$ cat src/rtl/dram_stream_loader_if.sv
// rtl/dram_stream_loader_if.sv - pixel byte stream and data-RAM write port bundle
interface dram_stream_loader_if #(
    parameter int unsigned ADDR_W = 16
);
    logic              s_valid;
    logic [7:0]        s_data;
    logic              s_ready;
    logic [ADDR_W-1:0] mem_addr;
    logic [7:0]        mem_din;
    logic              mem_write;

    modport master (
        output s_valid, s_data,
        input  s_ready, mem_addr, mem_din, mem_write
    );

    modport slave (
        input  s_valid, s_data,
        output s_ready, mem_addr, mem_din, mem_write
    );
endinterface

$ cat src/rtl/dram_stream_loader.sv
// rtl/dram_stream_loader.sv - length-prefixed byte stream to data-RAM loader
module dram_stream_loader #(
    parameter int unsigned       ADDR_W    = 16,
    parameter logic [ADDR_W-1:0] BASE_ADDR = '0,
    parameter int unsigned       MAX_LEN   = 16384
) (
    input  logic                clk,
    input  logic                rst_n,
    input  logic                start,
    dram_stream_loader_if.slave bus,
    output logic                busy,
    output logic                done,
    output logic                err,
    output logic [15:0]         byte_count
);
    localparam logic [2:0] S_IDLE   = 3'd0;
    localparam logic [2:0] S_HDR_HI = 3'd1;
    localparam logic [2:0] S_HDR_LO = 3'd2;
    localparam logic [2:0] S_LOAD   = 3'd3;
    localparam logic [2:0] S_DONE   = 3'd4;
    localparam logic [2:0] S_ERR    = 3'd5;

    logic [2:0]        state_q, state_d;
    logic [15:0]       len_q, len_d;
    logic [15:0]       count_q, count_d;
    logic [ADDR_W-1:0] addr_q, addr_d;
    logic [7:0]        din_q, din_d;
    logic              wr_q, wr_d;
    logic              done_q, done_d;
    logic              err_q, err_d;

    logic              ready;
    logic              accept;
    logic [15:0]       hdr_len;
    logic [15:0]       count_inc;

    assign ready     = (state_q == S_HDR_HI) || (state_q == S_HDR_LO) || (state_q == S_LOAD);
    assign accept    = bus.s_valid && ready;
    assign hdr_len   = {len_q[15:8], bus.s_data};
    assign count_inc = count_q + 16'd1;

    always_comb begin
        state_d = state_q;
        len_d   = len_q;
        count_d = count_q;
        addr_d  = addr_q;
        din_d   = din_q;
        wr_d    = 1'b0;
        done_d  = done_q;
        err_d   = err_q;
        case (state_q)
            S_IDLE, S_DONE, S_ERR: begin
                // done lags DONE entry by one edge so the final RAM write has landed
                if (state_q == S_DONE) done_d = 1'b1;
                if (start) begin
                    state_d = S_HDR_HI;
                    done_d  = 1'b0;
                    err_d   = 1'b0;
                    count_d = 16'd0;
                end
            end
            S_HDR_HI: begin
                if (accept) begin
                    len_d   = {bus.s_data, len_q[7:0]};
                    state_d = S_HDR_LO;
                end
            end
            S_HDR_LO: begin
                if (accept) begin
                    len_d = hdr_len;
                    if ({16'd0, hdr_len} > MAX_LEN) begin
                        state_d = S_ERR;
                        err_d   = 1'b1;
                    end else if (hdr_len == 16'd0) begin
                        state_d = S_DONE;
                    end else begin
                        state_d = S_LOAD;
                    end
                end
            end
            S_LOAD: begin
                if (accept) begin
                    addr_d  = BASE_ADDR + ADDR_W'(count_q);
                    din_d   = bus.s_data;
                    wr_d    = 1'b1;
                    count_d = count_inc;
                    if (count_inc == len_q) state_d = S_DONE;
                end
            end
            default: state_d = S_IDLE;
        endcase
    end

    always_ff @(posedge clk) begin
        if (!rst_n) begin
            state_q <= S_IDLE;
            len_q   <= 16'd0;
            count_q <= 16'd0;
            addr_q  <= BASE_ADDR;
            din_q   <= 8'd0;
            wr_q    <= 1'b0;
            done_q  <= 1'b0;
            err_q   <= 1'b0;
        end else begin
            state_q <= state_d;
            len_q   <= len_d;
            count_q <= count_d;
            addr_q  <= addr_d;
            din_q   <= din_d;
            wr_q    <= wr_d;
            done_q  <= done_d;
            err_q   <= err_d;
        end
    end

    assign bus.s_ready   = ready;
    assign bus.mem_addr  = addr_q;
    assign bus.mem_din   = din_q;
    assign bus.mem_write = wr_q;
    assign busy          = ready;
    assign done          = done_q;
    assign err           = err_q;
    assign byte_count    = count_q;
endmodule

$ cat src/flat_wrapper.sv
// flat-port wrapper written by rule: the top's interface ports become plain ports
module dram_stream_loader_flat 
#(
    parameter int unsigned       ADDR_W    = 16,
    parameter logic [ADDR_W-1:0] BASE_ADDR = '0,
    parameter int unsigned       MAX_LEN   = 16384
)
  (clk, rst_n, start, busy, done, err, byte_count, bus_s_valid, bus_s_data, bus_s_ready, bus_mem_addr, bus_mem_din, bus_mem_write);
  dram_stream_loader_if #(.ADDR_W(ADDR_W)) bus_i ();
  input  logic clk;
  input  logic rst_n;
  input  logic start;
  output logic busy;
  output logic done;
  output logic err;
  output logic [15:0] byte_count;
  input wire logic [$bits(bus_i.s_valid)-1:0] bus_s_valid;
  input wire logic [$bits(bus_i.s_data)-1:0] bus_s_data;
  output wire logic [$bits(bus_i.s_ready)-1:0] bus_s_ready;
  output wire logic [$bits(bus_i.mem_addr)-1:0] bus_mem_addr;
  output wire logic [$bits(bus_i.mem_din)-1:0] bus_mem_din;
  output wire logic [$bits(bus_i.mem_write)-1:0] bus_mem_write;
  assign bus_i.s_valid = bus_s_valid;
  assign bus_i.s_data = bus_s_data;
  assign bus_s_ready = bus_i.s_ready;
  assign bus_mem_addr = bus_i.mem_addr;
  assign bus_mem_din = bus_i.mem_din;
  assign bus_mem_write = bus_i.mem_write;
  dram_stream_loader #(.ADDR_W(ADDR_W), .BASE_ADDR(BASE_ADDR), .MAX_LEN(MAX_LEN)) u_core (.clk(clk), .rst_n(rst_n), .start(start), .bus(bus_i), .busy(busy), .done(done), .err(err), .byte_count(byte_count));
endmodule
$ cat config.mk
export PLATFORM = asap7
export DESIGN_NAME = dram_stream_loader_flat
export DESIGN_NICKNAME = d
export VERILOG_FILES = /design/src/rtl/dram_stream_loader_if.sv /design/src/rtl/dram_stream_loader.sv /design/src/flat_wrapper.sv
export SDC_FILE = /design/constraint.sdc
export NUM_CORES = 1
export LEC_CHECK = 0
export ABC_AREA = 1
export ABC_CLOCK_PERIOD_IN_PS = 370
export BUFFER_PORTS_ARGS = -buffer_cell BUFx2_ASAP7_75t_R
export CAP_MARGIN = 20
export CORE_MARGIN = 0.5
export CORE_UTILIZATION = 40
export CORNER = BC
export CTS_BUF_LIST = BUFx4_ASAP7_75t_R
export CTS_CLUSTER_DIAMETER = 25
export CTS_CLUSTER_SIZE = 40
export DETAILED_ROUTE_END_ITERATION = 10
export PLACE_DENSITY = 0.6
export SLEW_MARGIN = 20
export SYNTH_ARGS = -nofsm -noshare
export SYNTH_HDL_FRONTEND = slang
export SYNTH_SLANG_ARGS = --single-unit
$ cat constraint.sdc
# times in ps, capacitances in fF
create_clock -name clk -period 370 [get_ports clk]
set_input_delay 37 -clock clk [delete_from_list [all_inputs] [get_ports clk]]
set_output_delay 37 -clock clk [all_outputs]
set_load 5 [all_outputs]
==> results.py, run 1 <==
metrics = {
    "place": {
        "io_buffers": 56,
        "gp_congestion": 0.5434,
        "post-dp-hpwl_um": 851.7,
    },
    "die": {
        "start_util_pct": 40.68,
        "rows": 43,
        "fp.dieArea_um2": 162.9,
        "ios": 57,
        "die_w_um": 12.76,
        "die_h_um": 12.76,
        "core_area_um2": 136.0,
    },
    "min_path": {
        "worstHoldPathType": "input pin to flip-flop",
    },
    "sta": {
        "hold_violations": 0,
        "finalMaxSlewViolations": 0,
        "setup_violations": 0,
        "fin_tns_setup_ps": 0,
        "min_period_over_period_pct": 67.69,
        "min_period_ps": 250.5,
        "max_freq_mhz": 3993,
        "relSlewSlack_pct": 67.73,
        "grt_setup_unrepaired": "no",
        "finClkSkew_ps": 3.398,
        "worst_slew_pin_slew_ps": 103.3,
    },
    "finish": {
        "area_growth_pct": 11.64,
        "fillers": 751,
        "drive_gt1_share_pct": 34.27,
        "diodes": 0,
        "nets": 540,
    },
    "worst_setup_path": {
        "end_kind": "flip-flop",
        "worstSetupPathType": "flip-flop to flip-flop",
        "critPathMaxFanout": 12,
        "crit_required_ps": 408,
        "startpoint_type": "flip-flop",
        "cp.arrival_ps": 288,
    },
    "cts": {
        "clk_pin_slew_ps": 14,
        "clockBufferDepth": 2,
        "cts_resized": 0,
        "root_buffer": "BUFx4",
        "tritoncts": "built",
        "numClockSinks": 62,
        "hold_buffers": 0,
        "clock_latency_ps": 47,
        "htree_levels": 3,
        "cts_setup_buffers": 0,
        "cts_buffers": 9,
    },
    "global_route": {
        "grt_overflow": 0,
        "grt_pass1_vias": 3599,
        "track_usage_pct": 8.857,
        "grt_max_degree": 42,
        "grt_pass1_wl_mm": 1.783,
    },
    "detailed_routing": {
        "dr.pass1.iters": 3,
        "avgRoutedWirePerCell_um": 1.831,
        "drt_first_iter_violations": 57,
        "vias": 3969,
        "ant_nets": 0,
        "totalWireLength_mm": 1.130,
        "viasPerCell": 6.433,
        "route.detailed.drc": 0,
    },
    "pwr": {
        "peakVddDrop_v": 0.003581,
        "power.density_nw_per_um2": 14250,
        "total_power_mw": 0.8808,
        "p_leak_nw": 40.34,
    },
    "yosys": {
        "ys_types": 28,
        "syn_avg_cell_area_um2": 0.1155,
        "ys_seq_area_share_pct": 32.67,
        "syn_inst": 479,
        "synth_area_um2": 55.35,
        "ys_ff_latch": 62,
        "syn-num-nets": 491,
        "ys_warn_count": 1,
    },
    "flow_run": {
        "max-cap-violations": 0,
    },
    "run_status": {
        "status": "finished, final reports clean",
    },
}
-- flip-flops by register name, summed over array words and instances, names as in the netlist --
name / count
u_core.len_q: 16
u_core.bus.mem_write: 1
u_core.byte_count: 16
u_core.bus.mem_addr: 16
u_core.done: 1
u_core.state_q: 3
u_core.err: 1
u_core.bus.mem_din: 8
-- critical path, cell delays in order (launching register included) --
cell and delay [ps]:
DFFHQNx1 49, INVx1 21, NOR2x1 17, NAND2x1 37, NOR2x1 16, NOR2x1 21, NAND2x1 16, NOR2x1 11
NAND2x1 8, NOR2x1 9, NAND2x1 7, NOR2x1 9, AOI21x1 8, AOI21x1 9
-- power by group --
part	total, mW	switching, mW	internal, mW
logic	0.369	0.222	0.147
clock network	0.163	0.0899	0.0731
registers	0.348	0.0321	0.316
total	0.881	0.344	0.537
-- worst paths after layout --
path / startpoint / to / slack, ps / cells past startpoint
setup / recovery: u_core.state_q[2]$_SDFFE_PN0P_ / u_core.state_q[2]$_SDFFE_PN0P_ / 120 / 13
setup reg to reg: u_core.state_q[2]$_SDFFE_PN0P_ / u_core.state_q[2]$_SDFFE_PN0P_ / 120 / 13
hold / removal: bus_s_data[0] / u_core.bus.mem_din[0]$_SDFFE_PN0P_ / 8 / 2
hold reg to reg: u_core.state_q[2]$_SDFFE_PN0P_ / u_core.state_q[2]$_SDFFE_PN0P_ / 45 / 1
-- cell families after synthesis --
family	count (synthesis)	synth area share, %
XOR/XNOR	13	3.846
AND/OR/NAND/NOR	142	25.00
AO/OA/AOI/OAI	136	26.92
buffers and inverters	126	11.56
flip-flops	62	32.67
-- cell usage after synthesis, drive strengths merged --
library cell	number	area share (%)
OAI21	20	4.2
AO32	9	1.9
AND2	18	3.0
OAI22	2	0.53
NOR2	49	8.2
DFFHQN	62	33
OA211	19	4.0
NOR3	4	1.2
AND3	7	1.1
OR4	2	0.37
XNOR2	1	0.29
NAND3	8	2.3
AO21	13	2.1
NAND2	51	8.4
AOI21	21	4.4
BUF	21	3.1
INV	105	8.5
XOR2	12	3.6
OA21	48	8.9
AO22	4	0.95
AND4	3	0.55
-- cells in the final DEF, fill, tap and decap left out, types with 4 or more instances in the layout --
| cell type | count |
|---|---|
| AO32x1 | 9 |
| NOR2x1 | 45 |
| INVx2 | 10 |
| XOR2x2 | 9 |
| AO22x1 | 4 |
| AO21x1 | 13 |
| BUFx2 | 56 |
| AOI21x1 | 21 |
| DFFHQNx1 | 62 |
| INVx1 | 98 |
| NOR2x2 | 4 |
| NAND2x1 | 48 |
| AND3x1 | 7 |
| OA21x2 | 48 |
| AND2x2 | 17 |
| OAI21x1 | 20 |
| OA211x2 | 19 |
| NAND3x1 | 8 |
| NOR3x1 | 4 |
| BUFx4 | 11 |
-- final cells by class --
type | instances | area [um2] | share of cell area (%)
clock buffers | 11 | 1.123 | 1.817
clock inverters | 3 | 0.1750 | 0.2832
inverters | 105 | 4.695 | 7.598
multi-input cells | 291 | 30.87 | 49.95
flip-flops and latches | 62 | 18.08 | 29.26
well taps | 86 | 2.508 | 4.059
repair buffers | 59 | 4.345 | 7.032
-- routing by layer --
metal	routed length, um	global-route usage (%)	vias to the layer above
M6	0	0	0
M2	483	21.24	2132
M7	0	0	-
M1	-	-	1612
M5	26	2.455	0
M4	98	3.305	33
M3	521	16.39	192
-- metrics by stage --
stage	setup slack, ps	std cells	hold slack (ps)	util [%]	cell area [um2]
after floorplan	147.0	479	40.94	-	55.35
after global placement	127.2	603	43.33	44.46	60.49
after detailed placement	121.4	603	44.02	44.46	60.49
after CTS	122.7	617	5.972	45.42	61.79
after global routing	108.7	617	3.808	45.42	61.79
final	119.5	617	8.080	45.42	61.79
Note: power is estimated with default switching activity, not from simulation.
==> inputs of run 2 (changes only) <==
Settings changed: ABC_CLOCK_PERIOD_IN_PS 370 to 225, PLACE_DENSITY 0.6 to 0.62.
Clock period 370 ps to 225 ps, I/O delays scaled along.
==> run 2 against run 1 <==
Net effect: register-to-register slack got worse by 110 ps; hold slack got worse by 4.5 ps; critical path type unchanged; sequential power rose by 63%.
==> results.py, run 2 (synthesized netlist as in run 1, its figures left out) <==
metrics = {
    "worst_setup_path": {
        "startpoint_type": "flip-flop",
        "critPathMaxFanout": 5,
        "crit_required_ps": 263,
        "end_kind": "flip-flop",
        "worstSetupPathType": "flip-flop to flip-flop",
        "cp.arrival_ps": 256,
    },
    "finish": {
        "fillers": 743,
        "multi_input_area_um2": 31.16,
        "final_common_cell": "INVx1",
        "seq_area_um2": 18.11,
        "area_growth_pct": 18.97,
        "stdcell_count": 660,
        "most-common-layout-cells": "INVx1, BUFx2, DFFHQNx1",
        "drive_gt1_share_pct": 40.42,
        "nets": 581,
        "diodes": 0,
    },
    "detailed_routing": {
        "ant_nets": 0,
        "viasPerCell": 6.347,
        "dr.pass1.iters": 2,
        "vias": 4189,
        "route.detailed.drc": 0,
        "totalWireLength_mm": 1.167,
        "drt_first_iter_violations": 89,
        "avgRoutedWirePerCell_um": 1.768,
    },
    "die": {
        "ios": 57,
        "die_w_um": 12.76,
        "core_area_um2": 136.0,
        "fp.dieArea_um2": 162.9,
        "die_h_um": 12.76,
        "rows": 43,
        "start_util_pct": 40.68,
    },
    "sta": {
        "finalMaxSlewViolations": 0,
        "finClkSkew_ps": 2.696,
        "setup_violations": 0,
        "hold_violations": 0,
        "max_freq_mhz": 4575,
        "worst_slew_pin_slew_ps": 80.41,
        "min_period_over_period_pct": 97.14,
        "fin_tns_setup_ps": 0,
        "min_period_ps": 218.6,
        "relSlewSlack_pct": 74.87,
    },
    "global_route": {
        "grt_max_degree": 33,
        "grt_pass1_vias": 3919,
        "grt_overflow": 0,
        "grt_pass1_wl_mm": 1.896,
        "track_usage_pct": 9.314,
    },
    "pwr": {
        "peakVddDrop_v": 0.005514,
        "power.density_nw_per_um2": 22770,
        "p_leak_nw": 45.54,
        "total_power_mw": 1.499,
    },
    "cts": {
        "numClockSinks": 62,
        "clk_pin_slew_ps": 16,
        "cts_buffers": 9,
        "clock_latency_ps": 47,
        "tritoncts": "built",
        "htree_levels": 3,
        "root_buffer": "BUFx4",
        "clockBufferDepth": 2,
    },
    "flow_run": {
        "max-cap-violations": 0,
    },
    "place": {
        "io_buffers": 56,
        "gp_congestion": 0.5582,
        "placed_cells": 625,
        "post-dp-hpwl_um": 877.3,
    },
    "min_path": {
        "worstHoldPathType": "input pin to flip-flop",
    },
    "run_status": {
        "status": "finished, final reports clean",
    },
}
run 2: path summary, 6_finish.rpt:
kind / startpoint / endpoint / slack, ps / cells after the start
worst max-delay path: u_core.byte_count[6]$_SDFFE_PN0P_ / u_core.state_q[0]$_SDFFE_PN0P_ / 6 / 12
worst min-delay path: bus_s_valid / u_core.bus.mem_write$_SDFF_PN0_ / 4 / 2
worst max register to register: u_core.byte_count[6]$_SDFFE_PN0P_ / u_core.state_q[0]$_SDFFE_PN0P_ / 6 / 12
worst min register to register: u_core.done$_SDFFE_PN0P_ / u_core.done$_SDFFE_PN0P_ / 52 / 2
run 2: report_power, final:
| part | switching (mW) | internal [mW] | total (mW) |
|---|---|---|---|
| sequential | 0.0467 | 0.521 | 0.567 |
| clock | 0.162 | 0.116 | 0.277 |
| combinational | 0.379 | 0.275 | 0.655 |
run 2: layout make-up:
type	instances	area share, %
Multi-Input combinational cell	291	47.32
Inverter	105	7.130
Clock inverter	6	0.5757
Clock buffer	10	1.550
Sequential cell	62	27.50
Timing Repair Buffer	100	12.11
Tap cell	86	3.809
run 2: routing by layer:
| metal | vias to the layer above | wire [um] | track usage, % |
|---|---|---|---|
| M7 | - | 0 | 0 |
| M6 | 0 | 0 | 0 |
| M5 | 0 | 35 | 3.427 |
| M4 | 42 | 84 | 2.472 |
| M3 | 192 | 558 | 18.22 |
| M2 | 2257 | 489 | 21.34 |
| M1 | 1698 | - | - |
run 2: what timing repair did:
item / 4_1_cts / 5_1_grt
pin swaps: 1 / 21
endpoints found under the setup margin: 2 / 3
setup buffers: 1 / 9
hold buffers: 9 / 0
hold endpoints to repair: 9 / 0
gates resized for setup: 0 / 7
run 2: through the flow:
step                      setup WS [ps]  utilization [%]  hold slack [ps]  instance area, um2
after global placement            1.549            45.97            42.41               62.53
after detailed placement         -1.505            45.97            42.55               62.53
final                             6.437            48.40            3.539               65.84
after floorplan                   1.997                -            26.44               55.35
after CTS                         3.297            47.58            2.293               64.74
after global routing           -0.04879            48.40           0.9911               65.84
run 2: worst max-delay path, stage by stage (launching register included):
cell      delay, ps
DFFHQNx2         56
NOR2x1           15
NAND2x1          10
BUFx3            17
OAI21x1          18
INVx1            15
OAI21x1          12
NAND2x1           9
NAND2x1          11
NOR3x1           11
NAND2x1          13
OAI21x1          12
AOI21x1           9
==> inputs of run 3 (changes only) <==
Settings changed: CORE_MARGIN 0.5 to unset, CORE_UTILIZATION 40 to 54, PLACE_DENSITY 0.62 to 0.79.
==> run 3 against run 2 <==
Net effect: first-iteration DRC count up 20%; worst setup slack lost 0.75 ps; hold slack better by 0.86 ps; sequential power about the same; cell count decreased by 3.0%; largest cell class unchanged.
==> results.py, run 3 (synthesized netlist as in run 1, its figures left out) <==
metrics = {
    "sta": {
        "relSlewSlack_pct": 74.60,
        "setup_violations": 0,
        "holdWs_ps": 4.395,
        "worst_slew_pin_slew_ps": 81.28,
        "max_freq_mhz": 4560,
        "fin_ws_ps": 5.683,
        "grt_setup_unrepaired": "yes",
        "min_period_ps": 219.3,
        "hold_violations": 0,
        "finClkSkew_ps": 3.654,
        "min_period_over_period_pct": 97.47,
        "fin_tns_setup_ps": 0,
        "finalMaxSlewViolations": 0,
    },
    "die": {
        "die_h_um": 12.12,
        "die_w_um": 12.12,
        "ios": 57,
        "fp.dieArea_um2": 147.0,
        "rows": 37,
        "start_util_pct": 55.16,
        "core_area_um2": 100.3,
    },
    "finish": {
        "drive_gt1_share_pct": 38.69,
        "diodes": 0,
        "stdcell_area_um2": 64.44,
        "fin_util_pct": 64.23,
        "area_growth_pct": 16.44,
        "final_common_cell": "INVx1",
        "multi_input_area_um2": 30.87,
        "nets": 573,
        "stdcell_count": 640,
        "seq_area_um2": 18.09,
        "fillers": 542,
        "most-common-layout-cells": "INVx1, BUFx2, DFFHQNx1",
    },
    "worst_setup_path": {
        "critPathMaxFanout": 6,
        "worstSetupPathType": "flip-flop to flip-flop",
        "cp_top_family": "simple AND/OR/NAND/NOR gates",
        "cp.arrival_ps": 258,
        "path_cells": "NOR2x1 -> NAND2x2 -> XOR2x2 -> XOR2x1 -> INVx2 -> NOR2x1 -> NAND2x1 -> NOR2x1 -> NAND2x1 -> OAI21x1 -> AOI21x1",
        "crit_required_ps": 264,
        "startpoint_type": "flip-flop",
        "cpMostUsedCell": "NOR2x1",
        "end_kind": "flip-flop",
        "cp_slowest_cell": "DFFHQNx1",
        "cpPeakStageDelay_ps": 46,
        "path_buf_inv": 1,
    },
    "run_status": {
        "status": "finished, final reports clean",
    },
    "detailed_routing": {
        "dr.pass1.iters": 4,
        "vias": 4172,
        "highest_layer": "M5",
        "wl_m2_um": 433,
        "totalWireLength_mm": 1.111,
        "drt_first_iter_violations": 107,
        "viasPerCell": 6.519,
        "wl_m4_um": 108,
        "m3_wirelength_um": 538,
        "avgRoutedWirePerCell_um": 1.736,
        "route.detailed.drc": 0,
        "ant_nets": 0,
    },
    "cts": {
        "tritoncts": "built",
        "clock_latency_ps": 47,
        "htree_levels": 3,
        "clk_pin_slew_ps": 16,
        "cts_buffers": 9,
        "numClockSinks": 62,
        "clockBufferDepth": 2,
        "root_buffer": "BUFx4",
    },
    "place": {
        "dpl_cell_area_um2": 62.13,
        "post-dp-hpwl_um": 863.2,
        "placed_cells": 613,
        "gp_congestion": 0.5939,
        "pre_cts_ws_ps": 2.079,
        "io_buffers": 56,
    },
    "flow_run": {
        "max-cap-violations": 0,
    },
    "global_route": {
        "grt_max_degree": 34,
        "track_usage_pct": 9.556,
        "grt_pass1_vias": 4006,
        "grt_pass1_wl_mm": 1.830,
        "grt_overflow": 0,
    },
    "pwr": {
        "power.density_nw_per_um2": 23090,
        "peakVddDrop_v": 0.006052,
        "p_leak_nw": 44.21,
        "total_power_mw": 1.488,
    },
    "min_path": {
        "worstHoldPathType": "input pin to flip-flop",
    },
}
## run 3: final cells by class
type	count	area share [%]
clock inverter	5	0.5204
inverter	105	7.308
tap	74	3.348
multi-input combinational	291	47.90
sequential	62	28.08
timing repair buffer	92	11.11
clock buffer	11	1.742
## run 3: worst paths after layout
check | start | endpoint | slack, ps | cells after the start
min reg2reg | u_core.bus.mem_addr[0]$_SDFFE_PN0P_ | u_core.bus.mem_addr[0]$_SDFFE_PN0P_ | 52 | 2
min | bus_s_data[0] | u_core.bus.mem_din[0]$_SDFFE_PN0P_ | 4 | 3
max | u_core.byte_count[3]$_SDFFE_PN0P_ | u_core.state_q[0]$_SDFFE_PN0P_ | 6 | 11
max reg2reg | u_core.byte_count[3]$_SDFFE_PN0P_ | u_core.state_q[0]$_SDFFE_PN0P_ | 6 | 11
## run 3: worst reg2reg max path: stages, from the launching register on
cell      delay [ps]
DFFHQNx1          46
NOR2x1            20
NAND2x2           26
XOR2x2            30
XOR2x1            21
INVx2              8
NOR2x1             8
NAND2x1           10
NOR2x1            10
NAND2x1           12
OAI21x1           11
AOI21x1           10
## run 3: power breakdown
part           leakage [nW]  internal (mW)  switching, mW
sequential             10.2          0.520         0.0448
clock                  1.05          0.125          0.158
combinational          32.9          0.263          0.377
## run 3: layer usage
layer / track usage, % / vias to the layer above
M7: 0 / -
M3: 19.29 / 240
M4: 3.010 / 38
M6: 0 / 0
M1: - / 1681
M2: 21.37 / 2213
M5: 2.918 / 0
## run 3: timing repair
item,4_1_cts,5_1_grt
hold endpoints to repair,9,0
hold buffers,9,0
setup buffers,0,2
setup endpoints to repair,0,3
resized for setup,0,2
